<file path="src/rtl/mw_adder_pkg.sv">
// Shared types and constants for the multi-word adder scheduler.
package mw_adder_pkg;

  localparam int unsigned DefaultW = 8;

  typedef enum logic {
    StIdle,
    StLock
  } state_e;

  // Width of a requester index; at least one bit so ports never collapse.
  function automatic int unsigned id_width(input int unsigned n);
    return (n > 1) ? $clog2(n) : 1;
  endfunction

endpackage

</file>
<file path="src/rtl/mw_adder_sched_add_cin.sv">
// Combinational W-bit adder with carry in and carry out; the shared datapath.
module add_cin
  import mw_adder_pkg::*;
#(
  parameter int unsigned W = DefaultW
) (
  input  logic [W-1:0] a,
  input  logic [W-1:0] b,
  input  logic         cin,
  output logic [W-1:0] sum,
  output logic         cout
);

  // Full W+1 bit sum so the carry out falls out of the top bit.
  assign {cout, sum} = {1'b0, a} + {1'b0, b} + {{W{1'b0}}, cin};

endmodule

</file>
<file path="src/rtl/mw_adder_sched.sv">
// Multi-word adder scheduler: round-robin arbitration locked per transaction,
// one shared add-with-carry datapath, carry chained across beats.
module mw_adder_sched
  import mw_adder_pkg::*;
#(
  parameter  int unsigned W    = DefaultW,
  parameter  int unsigned NREQ = 2,
  localparam int unsigned IDW  = id_width(NREQ)
) (
  input  logic              clk,
  input  logic              rst,
  input  logic [NREQ-1:0]   req_valid,
  input  logic [NREQ*W-1:0] req_a,
  input  logic [NREQ*W-1:0] req_b,
  input  logic [NREQ-1:0]   req_cin,
  input  logic [NREQ-1:0]   req_last,
  output logic [NREQ-1:0]   req_ready,
  output logic              res_valid,
  input  logic              res_ready,
  output logic [W-1:0]      res_sum,
  output logic              res_cout,
  output logic              res_last,
  output logic [IDW-1:0]    res_id,
  output logic              busy
);

  state_e         state_q;
  logic [IDW-1:0] gnt_id_q;
  logic [IDW-1:0] rr_ptr_q;
  logic           first_q;
  logic           carry_q;
  logic           res_valid_q;
  logic [W-1:0]   res_sum_q;
  logic           res_cout_q;
  logic           res_last_q;
  logic [IDW-1:0] res_id_q;

  logic           arb_found;
  logic [IDW-1:0] arb_id;
  int unsigned    arb_idx;
  logic [W-1:0]   a_sel;
  logic [W-1:0]   b_sel;
  logic           valid_sel;
  logic           cin_sel;
  logic           last_sel;
  logic           slot_free;
  logic           accept;
  logic [W-1:0]   add_sum;
  logic           add_cout;
  logic [IDW-1:0] rr_next;

  // Round-robin pick: first valid requester at or after rr_ptr, wrapping.
  always_comb begin
    arb_found = 1'b0;
    arb_id    = '0;
    arb_idx   = 0;
    for (int unsigned i = 0; i < NREQ; i++) begin
      arb_idx = (32'(rr_ptr_q) + i) % NREQ;
      if (!arb_found && req_valid[arb_idx]) begin
        arb_found = 1'b1;
        arb_id    = IDW'(arb_idx);
      end
    end
  end

  // Steer the locked requester's beat onto the shared datapath.
  always_comb begin
    a_sel     = '0;
    b_sel     = '0;
    valid_sel = 1'b0;
    cin_sel   = 1'b0;
    last_sel  = 1'b0;
    for (int unsigned i = 0; i < NREQ; i++) begin
      if (gnt_id_q == IDW'(i)) begin
        a_sel     = req_a[i*W +: W];
        b_sel     = req_b[i*W +: W];
        valid_sel = req_valid[i];
        cin_sel   = req_cin[i];
        last_sel  = req_last[i];
      end
    end
  end

  // The result register can take a beat when empty or draining this cycle.
  assign slot_free = !res_valid_q || res_ready;
  assign accept    = (state_q == StLock) && valid_sel && slot_free;
  assign rr_next   = (gnt_id_q == IDW'(NREQ - 1)) ? '0 : gnt_id_q + IDW'(1);

  // Only the locked requester ever sees ready.
  always_comb begin
    req_ready = '0;
    for (int unsigned i = 0; i < NREQ; i++) begin
      req_ready[i] = (state_q == StLock) && slot_free && (gnt_id_q == IDW'(i));
    end
  end

  add_cin #(
    .W (W)
  ) u_add (
    .a    (a_sel),
    .b    (b_sel),
    .cin  (first_q ? cin_sel : carry_q),
    .sum  (add_sum),
    .cout (add_cout)
  );

  // Lock FSM, carry chain and result register.
  always_ff @(posedge clk) begin
    if (rst) begin
      state_q     <= StIdle;
      gnt_id_q    <= '0;
      rr_ptr_q    <= '0;
      first_q     <= 1'b0;
      carry_q     <= 1'b0;
      res_valid_q <= 1'b0;
      res_sum_q   <= '0;
      res_cout_q  <= 1'b0;
      res_last_q  <= 1'b0;
      res_id_q    <= '0;
    end else begin
      case (state_q)
        StIdle: begin
          if (arb_found) begin
            gnt_id_q <= arb_id;
            first_q  <= 1'b1;
            state_q  <= StLock;
          end
        end
        StLock: begin
          // A dropped valid simply holds the lock and the carry.
          if (accept) begin
            carry_q <= add_cout;
            first_q <= 1'b0;
            if (last_sel) begin
              state_q  <= StIdle;
              rr_ptr_q <= rr_next;
            end
          end
        end
        default: state_q <= StIdle;
      endcase

      if (accept) begin
        res_valid_q <= 1'b1;
        res_sum_q   <= add_sum;
        res_cout_q  <= add_cout;
        res_last_q  <= last_sel;
        res_id_q    <= gnt_id_q;
      end else if (res_ready) begin
        res_valid_q <= 1'b0;
      end
    end
  end

  assign res_valid = res_valid_q;
  assign res_sum   = res_sum_q;
  assign res_cout  = res_cout_q;
  assign res_last  = res_last_q;
  assign res_id    = res_id_q;
  assign busy      = (state_q == StLock);

endmodule

</file>
<file path="config.mk">
export PLATFORM = ihp-sg13g2
export DESIGN_NAME = mw_adder_sched
export DESIGN_NICKNAME = d
export VERILOG_FILES = /design/src/rtl/mw_adder_pkg.sv /design/src/rtl/mw_adder_sched_add_cin.sv /design/src/rtl/mw_adder_sched.sv
export SDC_FILE = /design/constraint.sdc
export NUM_CORES = 1
export LEC_CHECK = 0
export ABC_AREA = 1
export CORE_UTILIZATION = 55
export DETAILED_ROUTE_END_ITERATION = 16
export DONT_BUFFER_PORTS = 1
export PLACE_DENSITY = 0.72
export SLEW_MARGIN = 20
export SYNTH_ARGS = -nofsm -noshare
export SYNTH_HDL_FRONTEND = slang
export SYNTH_SLANG_ARGS = --single-unit
</file>
<file path="constraint.sdc">
create_clock -name clk -period 2.1 [get_ports clk]
set_clock_uncertainty 0.1 [all_clocks]
set_input_delay 0.105 -clock clk [delete_from_list [all_inputs] [get_ports clk]]
set_output_delay 0.105 -clock clk [all_outputs]
set_load 0.03 [all_outputs]
</file>
==> flow_summary_export.csv, run 1 <==
group,metric,value,unit
floorplanning,rows,16,
floorplanning,die_w,97.4,um
floorplanning,coreArea,0.00374,sq mm
timing,period_share,0.839,
drt,drc_errors,0,
cells_and_area,ff_latch_area,784,sq um
timing,rsz0062_at_grt,"no",
cells_and_area,final_common_cell,"o21ai_1",
clock_network,clk_latency,0.19,ns
synth,synth_seq_cells,16,
timing,tns,0,ns
timing,setup_violations,0,
pwr,p_total,0.749,mW
clock_network,ctsResizeCount,0,
placed_design,port-buffer-count,0,
synth,syn_area,0.00214,sq mm
pwr,vdd_drop_max,3720,uV
global_route,grt_remaining_overflow,0,
setup_path,start_kind,"flop",
cells_and_area,final_nets,220,
global_route,grt_max_degree,9,
placed_design,placed_cell_area,0.00223,sq mm
clock_network,cts_max_path_buffers,2,
pwr,p_leak,96.1,nW
drt,detailroute.via_count,968,
timing,slew_headroom,0.919,
drt,via_per_inst,5.47,
cells_and_area,fillers,215,
worst_hold_path,hold_path_class,"in -> reg",
global_route,antenna_found_initial,0,
status,outcome,"finished, final reports clean",
setup_path,cp_slowest_cell,"dfrbpq_1",
cells_and_area,mostFrequentLayoutCells,"o21ai_1 (19), nand2_1 (18), nand2b_1 (18)",
global_route,grt_pass1_wl,6.61,mm
placed_design,placedCellCount,168,
drt,drt_iter0_markers,42,
clock_network,cts-root-buf,"buf_2",
floorplanning,io_pins,56,
pwr,p_per_area,320,mW/mm^2
synth,postSynthCellCount,150,
setup_path,arrival,1.73,ns
global_route,first_global_vias,999,
synth,yosysSeqAreaShare,0.366,
cells_and_area,syn_to_final_growth,9.41,%
placed_design,place.gp.congestion,0.536,
timing,period_needed,1.76,ns
synth,syn_area_per_cell,14.3,sq um
cells_and_area,multi_input_area,0.00121,sq mm
setup_path,critical_path_class,"reg -> reg",
timing,fmax,0.568,GHz
synth,ys_types,21,
clock_network,htree_levels,2,
floorplanning,dieHeight,97.4,um
cells_and_area,stdcell_area,0.00234,sq mm
drt,ant_nets,0,
clock_network,cts_buffers,5,
setup_path,crit_path_end_kind,"flop",
drt,firstDrtPassIters,4,
cells_and_area,stdcell_count,177,
cells_and_area,drive_gt1_frac,0.141,
setup_path,critPathMaxStageDelay,0.24,ns
clock_network,path_clk_slew,0.05,ns
setup_path,worstPathRequired,2.07,ns
drt,finalWirelength,4.16,mm
synth,synth_top_area_cell,"dfrbpq_1",
flow_run,drv_cap,0,
clock_network,cts_tree,"built",
synth,yosys_warnings,1,
synth,synth_area_leaders,"dfrbpq_1 (37%), xnor2_1 (8.8%), nand2_2 (8.1%)",
setup_path,cpMostUsedCell,"nand2_2",
setup_path,cp_max_fo,8,
setup_path,crit_chain,"buf_2 > nand2_1 > o21ai_1 > nor2_1 > o21ai_1 > nand2_1 > nand2_2 > nand2_2 > nand2_2 > nand2_2 > nand2_2 > nand2_2 > nand2_2 > nand2_2 > nand2_2 > nand2_2 > nand2_2 > nand2_1 > a21oi_2",
placed_design,hpwl,3.52,mm
timing,finalHoldViolations,0,
global_route,grt.total_usage,0.0664,
timing,drv_slew,0,
timing,drv_fanout,0,
drt,avgRoutedWirePerCell,23.5,um
cells_and_area,antenna_cells,0,
floorplanning,start_util,0.571,
floorplanning,dieArea,0.00948,sq mm
synth,netlist.area_leader.share,0.366,
timing,worst_pin_slew,0.202,ns
clock_network,clkSinkCount,16,
floorplanning,tap_cells,0,
kinds of logic after synthesis:
kind of cell,share of synthesized area
AND/OR/NAND/NOR,0.270
AO/OA/AOI/OAI,0.159
flip-flops,0.366
XOR/XNOR,0.0882
buffers and inverters,0.0628
multiplexers,0.0509
other,0.00339
synth_stat cells, drive strengths merged:
master,n
a21oi,16
a22oi,1
buf,5
dfrbpq,16
inv,8
mux2,6
nand2,34
nand2b,18
nand3,2
nor2,5
nor2b,3
nor3,2
o21ai,19
or2,1
tiehi,1
xnor2,13
per-layer routing:
metal / up-vias / wire (um) / track usage
Metal3: 20 / 1760 / 0.0988
Metal2: 405 / 2310 / 0.177
Metal4: 0 / 91 / 0
Metal1: 543 / - / -
Metal5: - / 0 / 0
metrics by stage:
step,setup slack [ns],util,hold slack (ns)
6_report,0.339,0.625,0.0160
5_1_grt,0.142,0.625,0.00591
4_1_cts,0.323,0.625,0.00486
3_5_place_dp,0.350,0.595,0.0627
3_3_place_gp,0.441,0.595,0.0612
2_1_floorplan,0.492,-,0.0577
timing repair:
| action | CTS | global route |
|---|---|---|
| hold buffers | 4 | 0 |
| endpoints found under the hold margin | 9 | 0 |
| setup buffers | 0 | 0 |
report_power, final:
group	internal [mW]	switching, mW
clock network	0.0470	0.0660
logic	0.0725	0.0917
registers	0.442	0.0303
total	0.561	0.188
final timing paths:
kind              slack [ns]  depth (start not counted)        to   startpoint
hold / removal          0.02                          3  rr_ptr_q  req_last[0]
setup / recovery        0.34                         19   carry_q     gnt_id_q
setup reg to reg        0.34                         19   carry_q     gnt_id_q
hold reg to reg         0.21                          2  rr_ptr_q     rr_ptr_q
registers in the layout, indices dropped and copies added (netlist names):
name / flops
rr_ptr_q: 1
res_valid: 1
first_q: 1
res_sum: 8
gnt_id_q: 1
carry_q: 1
res_last: 1
busy: 1
res_id: 1
critical path, delay by kind of cell (launching register included):
family                 cells  cell delay, ns
and+or+nand+nor           15            0.86
AOI/OAI and AO/OA          3            0.28
DFF                        1            0.24
buffers and inverters      1            0.17
cell type report:
type | count | area share
clock buffer | 5 | 0.0194
tie | 16 | 0.0496
multi-input combinational | 120 | 0.519
inverter | 8 | 0.0240
sequential | 16 | 0.335
timing repair buffer | 12 | 0.0535
No activity file was read; power rests on OpenSTA's default activity.
==> run 2, diff against run 1 <==
PLACE_DENSITY = 0.75   (was 0.72)
clock period = 1.6 ns   (was 2.1 ns; I/O delays follow)
==> run 2 against run 1 <==
  * The run now ends with negative setup slack unresolved
  * Maximum frequency increased by 5.9%
  * Sequential share of layout area decreased by 2.0 points
  * Global-route usage hardly changed
  * Register-to-register slack worse by 0.40 ns
  * Combinational power rose by 49%
  * Via count grew 5.5%
  * Non-clock buffer count increased by 11
  * Critical path depth is the same
  * Clock-buffer cell count stayed put
==> flow_summary_export.csv, run 2 (same netlist as run 1, synthesis figures left out) <==
group,metric,value,unit
status,outcome,"complete, but fails checks",
status,violations,"negative setup slack",
timing,slew_headroom,0.920,
clock_network,cts_tree,"built",
floorplanning,rows,16,
clock_network,path_clk_slew,0.05,ns
global_route,grt_pass1_wl,6.54,mm
cells_and_area,stdcell_count,188,
drt,detailroute.via_count,1021,
placed_design,port-buffer-count,0,
floorplanning,dieArea,0.00948,sq mm
global_route,grt_remaining_overflow,0,
placed_design,hpwl,3.63,mm
drt,avgRoutedWirePerCell,23.8,um
drt,ant_nets,0,
cells_and_area,largest_reg_flops,8,
floorplanning,die_w,97.4,um
global_route,grt.total_usage,0.0667,
setup_path,r2r_slack,-0.06,ns
global_route,grt_max_degree,9,
timing,finalHoldViolations,0,
clock_network,htree_levels,2,
timing,drv_slew,0,
clock_network,clk_latency,0.18,ns
drt,drc_errors,0,
timing,rsz0062_at_grt,"yes",
drt,finalWirelength,4.47,mm
cells_and_area,syn_to_final_growth,16.7,%
cells_and_area,ff_latch_area,786,sq um
cells_and_area,fillers,203,
floorplanning,io_pins,56,
cells_and_area,final_common_cell,"o21ai_1",
global_route,antenna_found_initial,0,
placed_design,place.gp.congestion,0.525,
timing,setup_violations,3,
floorplanning,dieHeight,97.4,um
pwr,p_total,1.01,mW
pwr,p_per_area,404,mW/mm^2
pwr,vdd_drop_max,3610,uV
global_route,first_global_vias,972,
setup_path,start_kind,"flop",
drt,via_per_inst,5.43,
setup_path,arrival,1.63,ns
cells_and_area,drive_gt1_frac,0.176,
clock_network,cts-root-buf,"buf_2",
timing,period_needed,1.66,ns
setup_path,critical_path_class,"reg -> reg",
cells_and_area,multi_input_area,0.00124,sq mm
setup_path,crit_path_end_kind,"flop",
clock_network,clkSinkCount,16,
drt,firstDrtPassIters,4,
clock_network,cts_max_path_buffers,2,
worst_hold_path,hold_path_class,"in -> reg",
cells_and_area,final_nets,231,
timing,drv_fanout,0,
cells_and_area,postLayoutCoreUtil,0.667,
setup_path,worstPathRequired,1.57,ns
cells_and_area,mostFrequentLayoutCells,"o21ai_1 (19), nand2_2 (18), nand2b_1 (18), nand2_1 (16), tiehi (16)",
timing,fmax,0.602,GHz
floorplanning,coreArea,0.00374,sq mm
timing,setup_ws,-0.0622,ns
placed_design,placedCellCount,171,
clock_network,cts_buffers,5,
drt,drt_iter0_markers,82,
floorplanning,tap_cells,0,
floorplanning,start_util,0.571,
cells_and_area,antenna_cells,0,
timing,period_share,1.04,
timing,worst_pin_slew,0.202,ns
flow_run,drv_cap,0,
pwr,p_leak,90.6,nW
setup_path,cp_max_fo,7,
==> run 2: cell types whose count changed in the layout (fill, tap and decap cells not counted), sizes merged <==
cell         before  now
buf              13   22
dlygate4sd3       4    6
==> run 2: report_power, final <==
part / switching, mW / total [mW] / internal [mW]
Sequential: 0.0370 / 0.617 / 0.580
Clock: 0.0856 / 0.147 / 0.0617
Combinational: 0.133 / 0.245 / 0.112
Total: 0.256 / 1.01 / 0.754
==> run 2: final timing paths <==
kind,from,endpoint,cells after the start
min reg2reg,rr_ptr_q,rr_ptr_q,2
max,gnt_id_q,res_sum[7],19
max reg2reg,gnt_id_q,res_sum[7],19
min,req_valid[1],gnt_id_q,3
==> run 2: worst max-delay path, cell delays in order (launching register included) <==
cell and delay, ns:
dfrbpq_2 0.21, buf_8 0.09, o21ai_1 0.19, nor2_2 0.10, o21ai_1 0.13, nand2_1 0.09, nand2_2 0.05, nand2_2 0.05
nand2_2 0.04, nand2_2 0.05, nand2_2 0.04, nand2_2 0.05, nand2_2 0.05, nand2_2 0.05, nand2_2 0.05, nand2_2 0.06
nand2_2 0.05, nand2_2 0.05, nand2_2 0.03, a21oi_2 0.05
==> run 2: timing repair <==
action                                 in CTS  in global routing
pin swaps                                   5                  4
setup endpoints to repair                   3                 10
setup buffers                               1                  5
resized for setup                           4                  4
hold buffers                                6                  0
endpoints found under the hold margin      10                  0
==> run 2: layout make-up <==
type / instances / area share
multi-input combinational: 120 / 0.496
sequential: 16 / 0.315
timing repair buffer: 23 / 0.102
tie: 16 / 0.0465
inverter: 8 / 0.0225
clock buffer: 5 / 0.0182
==> run 2: metal layers <==
| layer | global-route usage | wire length (um) |
|---|---|---|
| Metal5 | 0 | 0 |
| Metal4 | 0 | 95 |
| Metal3 | 0.0929 | 1750 |
| Metal2 | 0.187 | 2620 |
==> run 2: per-stage QoR <==
stage          setup TNS (ns)  instance area, sq um  hold WS, ns  setup WS (ns)
3_5_place_dp          -0.0298                  2270       0.0377        -0.0231
5_1_grt                -0.479                  2500     0.000818         -0.177
2_1_floorplan               0                  2260       0.0327         0.0242
4_1_cts                     0                  2440      0.00408        0.00452
6_report               -0.127                  2500       0.0114        -0.0622
3_3_place_gp                0                  2270       0.0365         0.0426
